==> config.mk <==
export PLATFORM = ihp-sg13g2
export DESIGN_NAME = mag_window_stats
export DESIGN_NICKNAME = d
export VERILOG_FILES = /design/src/rtl/mag_pkg.sv /design/src/rtl/mag_ring_buf.sv /design/src/rtl/mag_window_stats.sv
export SDC_FILE = /design/constraint.sdc
export NUM_CORES = 1
export LEC_CHECK = 0
export BUFFER_PORTS_ARGS = -buffer_cell sg13g2_buf_2
export CAP_MARGIN = 25
export CORE_UTILIZATION = 25
export DETAILED_ROUTE_END_ITERATION = 16
export PLACE_DENSITY = 0.51
export REMOVE_ABC_BUFFERS = 1
export SLEW_MARGIN = 30
export SYNTH_ARGS = -nofsm -noshare
export SYNTH_HDL_FRONTEND = slang
export SYNTH_SLANG_ARGS = --single-unit
==> constraint.sdc <==
create_clock -name clk -period 3.1 [get_ports clk]
set_clock_uncertainty 0.2 [all_clocks]
set_input_delay 0.62 -clock clk [delete_from_list [all_inputs] [get_ports clk]]
set_output_delay 0.62 -clock clk [all_outputs]
set_load 0.02 [all_outputs]
==> src/rtl/mag_pkg.sv <==
// Shared definitions for the magnitude window statistics slice:
// default sample width, window FSM state encoding and a clog2 helper.
package mag_pkg;

  localparam int unsigned MAG_W = 8;

  typedef enum logic {
    FILL = 1'b0,
    RUN  = 1'b1
  } state_t;

  // Ceiling log2 for constant sizing; returns 0 for n <= 1.
  function automatic int unsigned clog2(input int unsigned n);
    int unsigned r;
    r = 0;
    while ((32'd1 << r) < n) r = r + 1;
    return r;
  endfunction

endpackage

==> src/rtl/mag_ring_buf.sv <==
// Ring buffer of the last DEPTH samples.
// Ports:
//   clk, rst_n  clock, async active-low reset
//   clr         synchronous pointer clear
//   wr_en       write wr_data at the pointer and advance it
//   wr_data     sample to store
//   old_mag_c   combinational read of the entry at the pointer (oldest sample),
//               pre-write value in the cycle of a write
module mag_ring_buf
  import mag_pkg::*;
#(
  parameter int unsigned DEPTH = 8,
  parameter int unsigned MAG_W = mag_pkg::MAG_W
) (
  input  logic             clk,
  input  logic             rst_n,
  input  logic             clr,
  input  logic             wr_en,
  input  logic [MAG_W-1:0] wr_data,
  output logic [MAG_W-1:0] old_mag_c
);

  localparam int unsigned L = clog2(DEPTH);

  logic [MAG_W-1:0] mem [DEPTH];
  logic [L-1:0]     wr_ptr;

  // Pointer wraps naturally because DEPTH is a power of two.
  always_ff @(posedge clk or negedge rst_n) begin
    if (!rst_n) begin
      wr_ptr <= '0;
    end else if (clr) begin
      wr_ptr <= '0;
    end else if (wr_en) begin
      wr_ptr <= wr_ptr + L'(1);
    end
  end

  // Storage is not reset; stale entries are masked by the FILL state upstream.
  always_ff @(posedge clk) begin
    if (wr_en) mem[wr_ptr] <= wr_data;
  end

  assign old_mag_c = mem[wr_ptr];

endmodule

==> src/rtl/mag_window_stats.sv <==
// Sliding-window statistics on magnitude samples: windowed mean, peak since
// clear and a hysteresis alarm evaluated on each mean update.
// Ports:
//   clk, rst_n       clock, async active-low reset
//   clr              synchronous clear of window, fill, peak and alarm
//   in_valid, in_mag sample strobe and value (always ready)
//   thr_hi, thr_lo   alarm set / clear thresholds
//   avg_out          floor(window sum / DEPTH), registered
//   avg_valid        level, high once the window has filled
//   avg_stb          one-cycle pulse on each avg_out update
//   peak_out         maximum sample since reset or clr
//   alarm            hysteresis alarm
//   fill             samples held, saturating at DEPTH
module mag_window_stats
  import mag_pkg::*;
#(
  parameter  int unsigned DEPTH = 8,
  parameter  int unsigned MAG_W = mag_pkg::MAG_W,
  localparam int unsigned L     = clog2(DEPTH)
) (
  input  logic             clk,
  input  logic             rst_n,
  input  logic             clr,
  input  logic             in_valid,
  input  logic [MAG_W-1:0] in_mag,
  input  logic [MAG_W-1:0] thr_hi,
  input  logic [MAG_W-1:0] thr_lo,
  output logic [MAG_W-1:0] avg_out,
  output logic             avg_valid,
  output logic             avg_stb,
  output logic [MAG_W-1:0] peak_out,
  output logic             alarm,
  output logic [L:0]       fill
);

  localparam int unsigned SUM_W  = MAG_W + L;
  localparam int unsigned FILL_W = L + 1;

  state_t           state;
  logic [SUM_W-1:0] sum;
  logic [MAG_W-1:0] old_mag_c;
  logic [MAG_W-1:0] evict_c;
  logic [SUM_W-1:0] next_sum_c;
  logic [MAG_W-1:0] next_avg_c;
  logic             accept_c;
  logic             full_now_c;

  assign accept_c = in_valid && !clr;

  mag_ring_buf #(
    .DEPTH (DEPTH),
    .MAG_W (MAG_W)
  ) u_ring (
    .clk       (clk),
    .rst_n     (rst_n),
    .clr       (clr),
    .wr_en     (accept_c),
    .wr_data   (in_mag),
    .old_mag_c (old_mag_c)
  );

  // Running sum update; buffer contents are ignored until the window is full.
  always_comb begin
    evict_c    = (state == RUN) ? old_mag_c : '0;
    next_sum_c = sum + SUM_W'(in_mag) - SUM_W'(evict_c);
    next_avg_c = MAG_W'(next_sum_c >> L);
    full_now_c = (state == RUN) || (fill == FILL_W'(DEPTH - 1));
  end

  // FSM, sum, fill, peak, mean and alarm registers.
  always_ff @(posedge clk or negedge rst_n) begin
    if (!rst_n) begin
      state     <= FILL;
      sum       <= '0;
      fill      <= '0;
      peak_out  <= '0;
      avg_out   <= '0;
      avg_valid <= 1'b0;
      avg_stb   <= 1'b0;
      alarm     <= 1'b0;
    end else if (clr) begin
      state     <= FILL;
      sum       <= '0;
      fill      <= '0;
      peak_out  <= '0;
      avg_out   <= '0;
      avg_valid <= 1'b0;
      avg_stb   <= 1'b0;
      alarm     <= 1'b0;
    end else begin
      avg_stb <= 1'b0;
      if (accept_c) begin
        sum <= next_sum_c;
        if (in_mag > peak_out) peak_out <= in_mag;
        if (state == FILL) begin
          fill <= fill + FILL_W'(1);
          if (fill == FILL_W'(DEPTH - 1)) state <= RUN;
        end
        if (full_now_c) begin
          avg_out   <= next_avg_c;
          avg_stb   <= 1'b1;
          avg_valid <= 1'b1;
          // Set is tested first so it wins when thr_lo > thr_hi.
          if (next_avg_c > thr_hi)      alarm <= 1'b1;
          else if (next_avg_c < thr_lo) alarm <= 1'b0;
        end
      end
    end
  end

endmodule

==> results.json, run 1 <==
{
  "outcome": "complete, but fails checks",
  "failed_checks": "max-fanout violations",
  "cts_hold_buf": 0,
  "ys_seq_area_share_pct": 44.6,
  "vias_in_the_first_global_route": 5124,
  "achievable-frequency_mhz": 338,
  "synthToLayoutAreaGrowth_pct": 20.0,
  "max-vdd-ir-drop_mv": 6.87,
  "share_of_post_route_cells_with_drive_strength_above_1_pct": 13.5,
  "pins_over_their_fanout_limit": 1,
  "grt_first_pass_wirelength_um": 35300,
  "ys_warn_count": 1,
  "cts-root-buf": "sg13g2_buf_8",
  "crit_path_start_kind": "register",
  "post_synth_top_area_share_pct": 44.6,
  "antennaDiodeCount": 0,
  "floorplan.die.width_um": 247,
  "cts_max_level": 4,
  "final.period_utilization_pct": 95.4,
  "cts_max_path_buffers": 2,
  "ant_nets": 0,
  "postSynthCellCount": 632,
  "wire_per_inst_um": 27.1,
  "gpl.final_weighted_congestion": 0.468,
  "die_height_um": 247,
  "cts_tree": "done",
  "fin_ws_ns": 0.142,
  "final-hold-violation-count": 0,
  "io_pins": 51,
  "well_tap_count": 0,
  "timing.final.max_slew_violations": 0,
  "postSynthRegisterBits": 102,
  "initial_core_util_pct": 25.5,
  "setup-violations-final": 0,
  "min_period_ns": 2.96,
  "critical_path.endpoint_type": "register",
  "finish.utilization_pct": 30.6,
  "avgSynthCellArea_um2": 17.7,
  "power-per-cell-area_nw_per_um2": 321,
  "critPathMaxFanout": 7,
  "clk_pin_slew_worst_paths_ns": 0.03,
  "slew_headroom_pct": 84.2,
  "maxCapViolations": 0,
  "numClockSinks": 102,
  "routed-via-count": 4821,
  "ys_top_cells_by_area": "sg13g2_dfrbpq_1 45%, sg13g2_mux2_1 13%, sg13g2_nor2_1 4.1%",
  "placement.setup.worst_slack_ns": -0.0916,
  "syn_std_cell_area_um2": 11200,
  "grt_usage_pct": 5.15,
  "clk-insertion-delay-late_ns": 0.31,
  "power.total_uw": 4310,
  "numCtsBuffers": 17,
  "floorplan.die_area_um2": 60900,
  "pin_count_of_the_biggest_net_entering_global_routing": 17,
  "power_leakage_uw": 1.96,
  "nFillCells": 2941,
  "via_per_inst": 5.65,
  "remaining_drc_errors": 0,
  "drt_iter0_drc": 246,
  "core-area_um2": 43900,
  "timing_worst_setup_path_type": "reg2reg",
  "dpl.hpwl_um": 18300,
  "core.rowCount": 55,
  "port_buf_inserts": 50,
  "cp.required_ns": 3.08,
  "layout.nets": 873,
  "timing.critical_path.arrival_ns": 2.94,
  "worstMarginPinSlew_ns": 0.396,
  "synth.largest_area_cell": "sg13g2_dfrbpq_1",
  "pre_repair_dr_iteration_count": 4,
  "library_cells_used_by_synthesis": 40,
  "grt_antenna_before_repair": 0,
  "hp-class": "reg2reg",
  "routed_wirelength_um": 23100,
  "rsz_0062_raised_after_global_routing": "true",
  "grt.overflow.total": 0
}
==> critical path: stages (launching register included) <==
cell and delay [ns]:
sg13g2_dfrbpq_2 0.24, sg13g2_buf_8 0.11, sg13g2_buf_1 0.08, sg13g2_mux2_1 0.16
sg13g2_a22oi_1 0.08, sg13g2_a21o_1 0.15, sg13g2_a21oi_2 0.08, sg13g2_a221oi_1 0.23
sg13g2_a221oi_1 0.17, sg13g2_o21ai_1 0.21, sg13g2_a21oi_2 0.10, sg13g2_o21ai_1 0.11
sg13g2_o21ai_1 0.12, sg13g2_buf_2 0.11, sg13g2_mux2_2 0.15, sg13g2_xnor2_1 0.15
sg13g2_nor2_1 0.06, sg13g2_or3_1 0.14, sg13g2_or4_1 0.16, sg13g2_nand3_1 0.04
==> state kept, by name, summed over array words and instances (netlist names) <==
signal / count
u_ring.mem: 64
sum: 11
avg_out: 8
peak_out: 8
fill: 4
u_ring.wr_ptr: 3
alarm: 1
avg_stb: 1
avg_valid: 1
state: 1
==> cell usage after synthesis <==
cell               n
sg13g2_a21o_1     13
sg13g2_a21oi_1    22
sg13g2_a21oi_2     2
sg13g2_a221oi_1   17
sg13g2_a22oi_1    17
sg13g2_and2_1     11
sg13g2_and3_1      1
sg13g2_and4_1      2
sg13g2_buf_1      32
sg13g2_buf_16      2
sg13g2_buf_2       3
sg13g2_buf_4       7
sg13g2_buf_8       6
sg13g2_dfrbpq_1  102
sg13g2_inv_1      27
sg13g2_inv_2       1
sg13g2_mux2_1     79
sg13g2_mux2_2      4
sg13g2_mux4_1      7
sg13g2_nand2_1    34
sg13g2_nand2b_1   22
sg13g2_nand2b_2    1
sg13g2_nand3_1    12
sg13g2_nand3b_1   11
sg13g2_nand4_1     3
sg13g2_nor2_1     63
sg13g2_nor2_2      2
sg13g2_nor2b_1    14
sg13g2_nor3_1     14
sg13g2_nor3_2      1
sg13g2_nor4_1      3
sg13g2_nor4_2      2
sg13g2_o21ai_1    34
sg13g2_or2_1       3
sg13g2_or2_2       3
sg13g2_or3_1       5
sg13g2_or4_1       2
sg13g2_tiehi       1
sg13g2_xnor2_1    26
sg13g2_xor2_1     21
==> report_power, final <==
| group | switching (µW) | internal, µW |
|---|---|---|
| registers | 79.7 | 2030 |
| clock network | 413 | 783 |
| logic | 493 | 512 |
| total | 986 | 3330 |
==> path summary, 6_finish.rpt <==
path / from / slack (ns) / depth (start not counted) / end
max: u_ring.wr_ptr[2]$_DFFE_PN0P_ / 0.14 / 19 / alarm$_DFFE_PN0P_
min: avg_out[5]$_DFFE_PN0P_ / 0.09 / 2 / avg_out[5]$_DFFE_PN0P_
max reg2reg: u_ring.wr_ptr[2]$_DFFE_PN0P_ / 0.14 / 19 / alarm$_DFFE_PN0P_
min reg2reg: avg_out[5]$_DFFE_PN0P_ / 0.09 / 2 / avg_out[5]$_DFFE_PN0P_
max in group asynchronous: rst_n / 1.83 / 3 / peak_out[5]$_DFFE_PN0P_
min in group asynchronous: rst_n / 0.29 / 1 / avg_out[6]$_DFFE_PN0P_
==> through the flow <==
step	area [µm²]	cells	TNS (ns)	hold WS, ns
after floorplan	11100	645	-0.459	0.0793
after global placement	12500	812	-0.0669	0.0851
after detailed placement	12500	812	-0.0916	0.0906
after CTS	13300	839	0	0.0996
after global routing	13500	853	-0.104	0.110
final	13500	853	0	0.0935
==> layout by cell type, fill, tap and decap left out, types with 4 or more instances in the layout <==
cell type	n
sg13g2_buf_16	16
sg13g2_nand3_1	12
sg13g2_a22oi_1	17
sg13g2_nor2_1	63
sg13g2_xor2_1	21
sg13g2_inv_1	37
sg13g2_buf_8	7
sg13g2_and2_1	11
sg13g2_nand3b_1	11
sg13g2_mux2_2	4
sg13g2_a21oi_1	22
sg13g2_nor3_1	12
sg13g2_buf_1	105
sg13g2_nand2b_1	22
sg13g2_tiehi	64
sg13g2_mux4_1	7
sg13g2_o21ai_1	34
sg13g2_or3_1	5
sg13g2_nor2b_1	14
sg13g2_nand2_1	34
sg13g2_buf_2	69
sg13g2_a21o_1	13
sg13g2_mux2_1	79
sg13g2_xnor2_1	26
sg13g2_a221oi_1	17
sg13g2_dfrbpq_1	99
==> what timing repair did <==
action / CTS / global route
gates cloned: 0 / 0
setup endpoints to repair: 1 / 3
resized for setup: 2 / 12
setup buffers: 0 / 14
pin swaps: 1 / 15
hold endpoints to repair: 0 / 0
==> final cells by class <==
type	count	area [µm²]	share of cell area (%)
Clock buffer	17	749	5.57
Clock inverter	10	54.4	0.405
Inverter	28	154	1.15
Multi-Input combinational cell	451	5480	40.8
Sequential cell	102	5000	37.2
Tie cell	64	464	3.45
Timing Repair Buffer	181	1540	11.5
==> cell families after synthesis <==
group	share of synthesized area, %
muxes	15.9
DFF	44.6
xor gates and xnor gates	6.09
and+or+nand+nor	16.6
buffers and inverters	6.67
AOI/OAI and AO/OA	10.1
other	0.0647
==> routing by layer <==
metal | global-route usage [%] | vias to the layer above | routed length [µm]
Metal1 | - | 2636 | -
Metal3 | 8.27 | 43 | 9980
Metal5 | 0 | - | 0
Metal4 | 0 | 0 | 218
Metal2 | 12.8 | 2142 | 12900
Note: power is estimated with default switching activity, not from simulation.
==> run 2, diff against run 1 <==
--- a/config.mk
+++ b/config.mk
@@ -9,7 +9,7 @@
 export CAP_MARGIN = 25
 export CORE_UTILIZATION = 25
 export DETAILED_ROUTE_END_ITERATION = 16
-export PLACE_DENSITY = 0.51
+export PLACE_DENSITY = 0.39
 export REMOVE_ABC_BUFFERS = 1
 export SLEW_MARGIN = 30
 export SYNTH_ARGS = -nofsm -noshare
==> run 2 against run 1 <==
Die area unchanged. Routed wire length up 6.7%. Clock-buffer cell count unchanged. Register-to-register slack worse by 0.08 ns. Combinational power about the same. The flow still finishes with violations (max-fanout violations). Non-clock buffer count down 4.
==> results.json, run 2 (synthesized netlist as in run 1, its figures left out) <==
{
  "final_common_cell": "sg13g2_buf_1",
  "routed-via-count": 4958,
  "port_buf_inserts": 50,
  "dpl.hpwl_um": 19500,
  "achievable-frequency_mhz": 329,
  "outcome": "complete, but fails checks",
  "numCtsBuffers": 17,
  "vias_in_the_first_global_route": 5199,
  "layout.nets": 869,
  "nFillCells": 2970,
  "synthToLayoutAreaGrowth_pct": 19.5,
  "floorplan.die.width_um": 247,
  "wire_per_inst_um": 29.1,
  "antennaDiodeCount": 0,
  "regMostFlops": "u_ring.mem",
  "grt_usage_pct": 5.40,
  "final.period_utilization_pct": 98.1,
  "critical_path.endpoint_type": "register",
  "core.rowCount": 55,
  "largest_reg_flops": 64,
  "drt_iter0_drc": 160,
  "cts_max_path_buffers": 2,
  "rsz_0062_raised_after_global_routing": "true",
  "kind_of_cell_adding_the_most_delay_to_the_critical_path": "compound AO/OA/AOI/OAI gates",
  "power_leakage_uw": 1.96,
  "remaining_drc_errors": 0,
  "die_height_um": 247,
  "failed_checks": "max-fanout violations",
  "numClockSinks": 102,
  "timing.critical_path.arrival_ns": 3.02,
  "grt_antenna_before_repair": 0,
  "crit_path_start_kind": "register",
  "clk-insertion-delay-late_ns": 0.30,
  "floorplan.die_area_um2": 60900,
  "whs_ns": 0.0928,
  "share_of_post_route_cells_with_drive_strength_above_1_pct": 13.4,
  "min_period_ns": 3.04,
  "setup-violations-final": 0,
  "timing_worst_setup_path_type": "reg2reg",
  "maxCapViolations": 0,
  "critPathMaxFanout": 6,
  "initial_core_util_pct": 25.5,
  "worstPathCellList": "mux2_1 > or2_1 > a221oi_1 > buf_2 > mux2_1 > a221oi_1 > a221oi_1 > o21ai_1 > a21oi_2 > o21ai_1 > o21ai_1 > mux2_2 > xnor2_1 > nor2_1 > or3_1 > or4_1 > nand3_1",
  "power-per-cell-area_nw_per_um2": 323,
  "ant_nets": 0,
  "critical_path_buf_inv_count": 1,
  "mostFrequentLayoutCells": "103 x sg13g2_buf_1, 99 x sg13g2_dfrbpq_1, 79 x sg13g2_mux2_1",
  "routed_wirelength_um": 24700,
  "via_per_inst": 5.84,
  "io_pins": 51,
  "postLayoutCellArea_um2": 13400,
  "max-vdd-ir-drop_mv": 3.37,
  "grt.overflow.total": 0,
  "timing.final.max_slew_violations": 0,
  "cts_max_level": 4,
  "well_tap_count": 0,
  "pins_over_their_fanout_limit": 1,
  "timing.critical_path.slowest_cell_delay_ns": 0.22,
  "grt_first_pass_wirelength_um": 37000,
  "cts_tree": "done",
  "pre_repair_dr_iteration_count": 4,
  "final-hold-violation-count": 0,
  "slew_headroom_pct": 79.7,
  "place_area_um2": 12500,
  "timing.critical_path.slowest_stage_cell": "sg13g2_dfrbpq_2",
  "place_inst": 809,
  "reg.largest.list": "u_ring.mem x64, sum x11",
  "gpl.final_weighted_congestion": 0.459,
  "worstMarginPinSlew_ns": 0.508,
  "cts-root-buf": "sg13g2_buf_8",
  "cp.required_ns": 3.08,
  "hp-class": "reg2reg",
  "pin_count_of_the_biggest_net_entering_global_routing": 17,
  "layout.cells.non_filler": 849,
  "clk_pin_slew_worst_paths_ns": 0.03,
  "core-area_um2": 43900
}
==> run 2: cell count changes in the layout (fill, tap and decap cells not counted), sizes merged <==
cell / before / now
buf: 198 / 194
==> run 2: final timing paths <==
check	startpoint	to	slack, ns	depth (start not counted)
max in group asynchronous	rst_n	state$_DFFE_PN0P_	1.74	4
max reg2reg	u_ring.wr_ptr[1]$_DFFE_PN0P_	alarm$_DFFE_PN0P_	0.06	17
max	u_ring.wr_ptr[1]$_DFFE_PN0P_	alarm$_DFFE_PN0P_	0.06	17
min in group asynchronous	rst_n	avg_out[1]$_DFFE_PN0P_	0.31	1
min reg2reg	avg_valid$_DFFE_PN0P_	avg_valid$_DFFE_PN0P_	0.09	2
min	avg_valid$_DFFE_PN0P_	avg_valid$_DFFE_PN0P_	0.09	2
==> run 2: stage by stage <==
step	power [µW]	setup slack, ns	setup TNS (ns)	utilization, %
floorplan	2750	-0.320	-0.459	-
global placement	3080	-0.0749	-0.0749	28.4
detailed placement	3100	-0.160	-0.160	28.4
CTS	4330	0.00102	0	30.2
global route	4540	-0.147	-0.168	30.5
finish	4330	0.0595	0	30.5
==> run 2: power breakdown <==
group	switching (µW)	internal [µW]	total, µW
clock	428	782	1210
combinational	507	502	1010
sequential	79.8	2030	2110
==> run 2: repair_timing <==
action                     4_1_cts  5_1_grt
setup buffers                    1       12
hold buffers                     0        0
pin swaps                        2        8
resized for setup                5        7
gates cloned                     0        0
setup endpoints to repair        1        3
hold endpoints to repair         0        0
==> run 2: layer usage <==
metal / part of all wire (%) / GRT usage, % / wire (µm)
Metal3: 47 / 9.38 / 11700
Metal4: 1.1 / 0 / 278
Metal5: 0 / 0 / 0
Metal2: 51 / 12.5 / 12700
==> run 2: area by class of cell <==
type / instances / area [µm²] / share of cell area [%]
Timing Repair Buffer: 177 / 1480 / 11.1
Clock buffer: 17 / 749 / 5.59
Clock inverter: 10 / 54.4 / 0.406
Tie cell: 64 / 464 / 3.47
Multi-Input combinational cell: 451 / 5490 / 41.0
Inverter: 28 / 154 / 1.15
Sequential cell: 102 / 5000 / 37.3
==> run 2: tightest hold or removal path, delay by kind of cell, from the launching register on <==
kind	cells	cell delay (ns)
buffers and inverters	1	0.04
AO/OA/AOI/OAI	1	0.05
flip-flops	1	0.17
==> run 3, diff against run 2 <==
--- a/config.mk
+++ b/config.mk
@@ -14,4 +14,5 @@
 export SLEW_MARGIN = 30
 export SYNTH_ARGS = -nofsm -noshare
 export SYNTH_HDL_FRONTEND = slang
+export SYNTH_HIERARCHICAL = 1
 export SYNTH_SLANG_ARGS = --single-unit
==> run 3 against run 2 <==
The run still ends with max-fanout violations unresolved. Clock-buffer cell count stayed put. Power is 7.3% lower. Final cell count is 6.7% lower. Sequential share of layout area is 1.6 points higher. Via count is 8.2% lower. Die area is 5.4% lower. Final area is 4.1% lower. Worst setup slack better by 0.075 ns. Sequential power is 4% lower. First-iteration DRC count is 3.1% lower. Critical endpoint unchanged. Largest cell class unchanged.
==> results.json, run 3 <==
{
  "antennaDiodeCount": 0,
  "fin_ws_ns": 0.135,
  "timing.critical_path.arrival_ns": 2.95,
  "metal4_layer_wire_length_in_the_routed_design_um": 396,
  "grt_usage_pct": 5.29,
  "hp-class": "reg2reg",
  "clk_pin_slew_worst_paths_ns": 0.03,
  "min_period_ns": 2.97,
  "wl_metal2_um": 11400,
  "syn_std_cell_area_um2": 10500,
  "crit_path_start_kind": "register",
  "slew_headroom_pct": 80.4,
  "dpl.hpwl_um": 17600,
  "achievable-frequency_mhz": 337,
  "place_area_um2": 11900,
  "outcome": "complete, but fails checks",
  "floorplan.die.width_um": 240,
  "cp.required_ns": 3.09,
  "synth.top_cells.by_count": "102 x sg13g2_dfrbpq_1, 86 x sg13g2_mux2_1, 55 x sg13g2_nor2_1",
  "placement.setup.worst_slack_ns": -0.0260,
  "grt_first_pass_wirelength_um": 33800,
  "core-area_um2": 41000,
  "critPathMaxFanout": 8,
  "via_per_inst": 5.75,
  "timing.critical_path.slowest_cell_delay_ns": 0.23,
  "power_leakage_uw": 1.81,
  "worstMarginPinSlew_ns": 0.491,
  "cts_max_level": 4,
  "floorplan.die_area_um2": 57600,
  "power-per-cell-area_nw_per_um2": 312,
  "ant_nets": 0,
  "ys_seq_area_share_pct": 47.6,
  "gpl.final_weighted_congestion": 0.455,
  "pre_repair_dr_iteration_count": 4,
  "final_common_cell": "sg13g2_dfrbpq_1",
  "sequential_cell_area_um2": 5000,
  "post_synth_top_area_share_pct": 47.6,
  "port_buf_inserts": 50,
  "max-vdd-ir-drop_mv": 2.47,
  "core.rowCount": 53,
  "numCtsBuffers": 17,
  "timing.final.max_slew_violations": 0,
  "critical_path.endpoint_type": "register",
  "io_pins": 51,
  "routed-via-count": 4553,
  "pins_over_their_fanout_limit": 1,
  "rsz_0062_raised_after_global_routing": "true",
  "wire_per_inst_um": 28.6,
  "synthToLayoutAreaGrowth_pct": 22.4,
  "vias_in_the_first_global_route": 4847,
  "synthMostInstantiatedCell": "sg13g2_dfrbpq_1",
  "routed_wirelength_um": 22600,
  "pin_count_of_the_biggest_net_entering_global_routing": 17,
  "remaining_drc_errors": 0,
  "setup-violations-final": 0,
  "postLayoutCellArea_um2": 12900,
  "synth.largest_area_cell": "sg13g2_dfrbpq_1",
  "well_tap_count": 0,
  "metal3_wl_post_dr_um": 10900,
  "failed_checks": "max-fanout violations",
  "grt.overflow.total": 0,
  "reg.largest.list": "u_ring/mem x64, sum x11",
  "postSynthRegisterBits": 102,
  "layout.nets": 812,
  "die_height_um": 240,
  "final.period_utilization_pct": 95.6,
  "ys_top_cells_by_area": "sg13g2_dfrbpq_1 48%, sg13g2_mux2_1 15%, sg13g2_nor2_1 3.8%",
  "timing_worst_setup_path_type": "reg2reg",
  "ys_warn_count": 4,
  "regMostFlops": "u_ring/mem",
  "avgSynthCellArea_um2": 18.5,
  "worstPathCellList": "buf_8 > mux4_1 > mux2_2 > nand2_2 > xor2_1 > o21ai_1 > a22oi_1 > buf_2 > nor2_2 > a221oi_1 > buf_2 > nor3_1 > nor4_2 > buf_8 > xor2_1 > a21oi_1 > a221oi_1 > a21oi_1 > o21ai_1 > or4_1",
  "grt_antenna_before_repair": 0,
  "cts_max_path_buffers": 2,
  "maxCapViolations": 0,
  "cts-root-buf": "sg13g2_buf_8",
  "cts_tree": "done",
  "numClockSinks": 102,
  "area_used_by_multi_input_combinational_logic_um2": 5100,
  "largest_reg_flops": 64,
  "final-hold-violation-count": 0,
  "nFillCells": 2727,
  "timing.critical_path.slowest_stage_cell": "sg13g2_mux4_1",
  "library_cells_used_by_synthesis": 35,
  "postSynthCellCount": 568,
  "dominantRegCellSynth": "sg13g2_dfrbpq_1",
  "initial_core_util_pct": 25.6,
  "clk-insertion-delay-late_ns": 0.30,
  "drt_iter0_drc": 155,
  "share_of_post_route_cells_with_drive_strength_above_1_pct": 13.8,
  "mostFrequentLayoutCells": "100 x sg13g2_dfrbpq_1, 85 x sg13g2_mux2_1, 82 x sg13g2_buf_1"
}
run 3: cell count changes after synthesis, moves of 8 or more:
cell,previous run,this run
sg13g2_a21o_1,13,3
sg13g2_nand2_1,34,43
sg13g2_a22oi_1,17,9
sg13g2_a221oi_1,17,8
sg13g2_buf_1,32,11
sg13g2_xor2_1,21,12
sg13g2_nand2b_1,22,10
sg13g2_nor2_1,63,55
run 3: stage by stage:
stage	utilization (%)	power [µW]	std cells	hold slack [ns]	TNS, ns
2_1_floorplan	-	2500	608	0.0916	-0.415
3_3_place_gp	29.0	2780	751	0.0813	0
3_5_place_dp	29.0	2780	751	0.0808	-0.0260
4_1_cts	31.0	4020	778	0.0917	0
5_1_grt	31.4	4200	792	0.101	-0.0414
6_report	31.4	4020	792	0.0875	0
run 3: metal layers:
| layer | global-route usage (%) | share of wire (%) |
|---|---|---|
| Metal2 | 12.2 | 50 |
| Metal3 | 9.23 | 48 |
| Metal4 | 0 | 1.7 |
| Metal5 | 0 | 0 |
run 3: what timing repair did:
action | CTS | global route
resized for setup | 0 | 17
setup buffers | 0 | 14
setup endpoints to repair | 0 | 1
hold buffers | 0 | 0
run 3: layout make-up:
cell class                      instances  area share (%)
Sequential cell                       102            38.9
Timing Repair Buffer                  157            10.4
Tie cell                               64            3.61
Multi-Input combinational cell        417            39.7
Clock inverter                         10           0.424
Inverter                               25            1.09
Clock buffer                           17            5.83
run 3: final timing paths:
path | start | slack, ns | end | depth (start not counted)
hold / removal | avg_valid$_DFFE_PN0P_ | 0.09 | avg_valid$_DFFE_PN0P_ | 2
max in group asynchronous | rst_n | 1.76 | sum[6]$_DFFE_PN0P_ | 3
setup / recovery | u_ring/wr_ptr[0]$_DFFE_PN0P_ | 0.13 | alarm$_DFFE_PN0P_ | 20
min in group asynchronous | rst_n | 0.30 | fill[3]$_DFFE_PN0P_ | 1
setup reg to reg | u_ring/wr_ptr[0]$_DFFE_PN0P_ | 0.13 | alarm$_DFFE_PN0P_ | 20
hold reg to reg | avg_valid$_DFFE_PN0P_ | 0.09 | avg_valid$_DFFE_PN0P_ | 2
run 3: cells by family (layout without fill, tap and decap cells):
logic type                after synthesis  count (layout)  synth area share (%)
AOI/OAI and AO/OA                      83              83                  7.84
xor gates and xnor gates               38              38                  5.25
buffers and inverters                  48             209                  4.04
DFF                                   102             102                  47.6
muxes                                  96              96                  18.5
other                                   1              64                0.0691
and+or+nand+nor                       200             200                  16.7
run 3: power by group:
| part | switching [µW] | internal, µW |
|---|---|---|
| combinational | 394 | 394 |
| clock | 426 | 783 |
| sequential | 55.9 | 1960 |
| total | 877 | 3140 |
run 3: critical path: cells and delay by family, from the launching register on:
kind | cells | cell delay, ns
mux | 2 | 0.40
compound gates | 7 | 0.88
flops | 1 | 0.19
xor+xnor | 2 | 0.30
simple gates | 5 | 0.41
buf+inv | 4 | 0.47
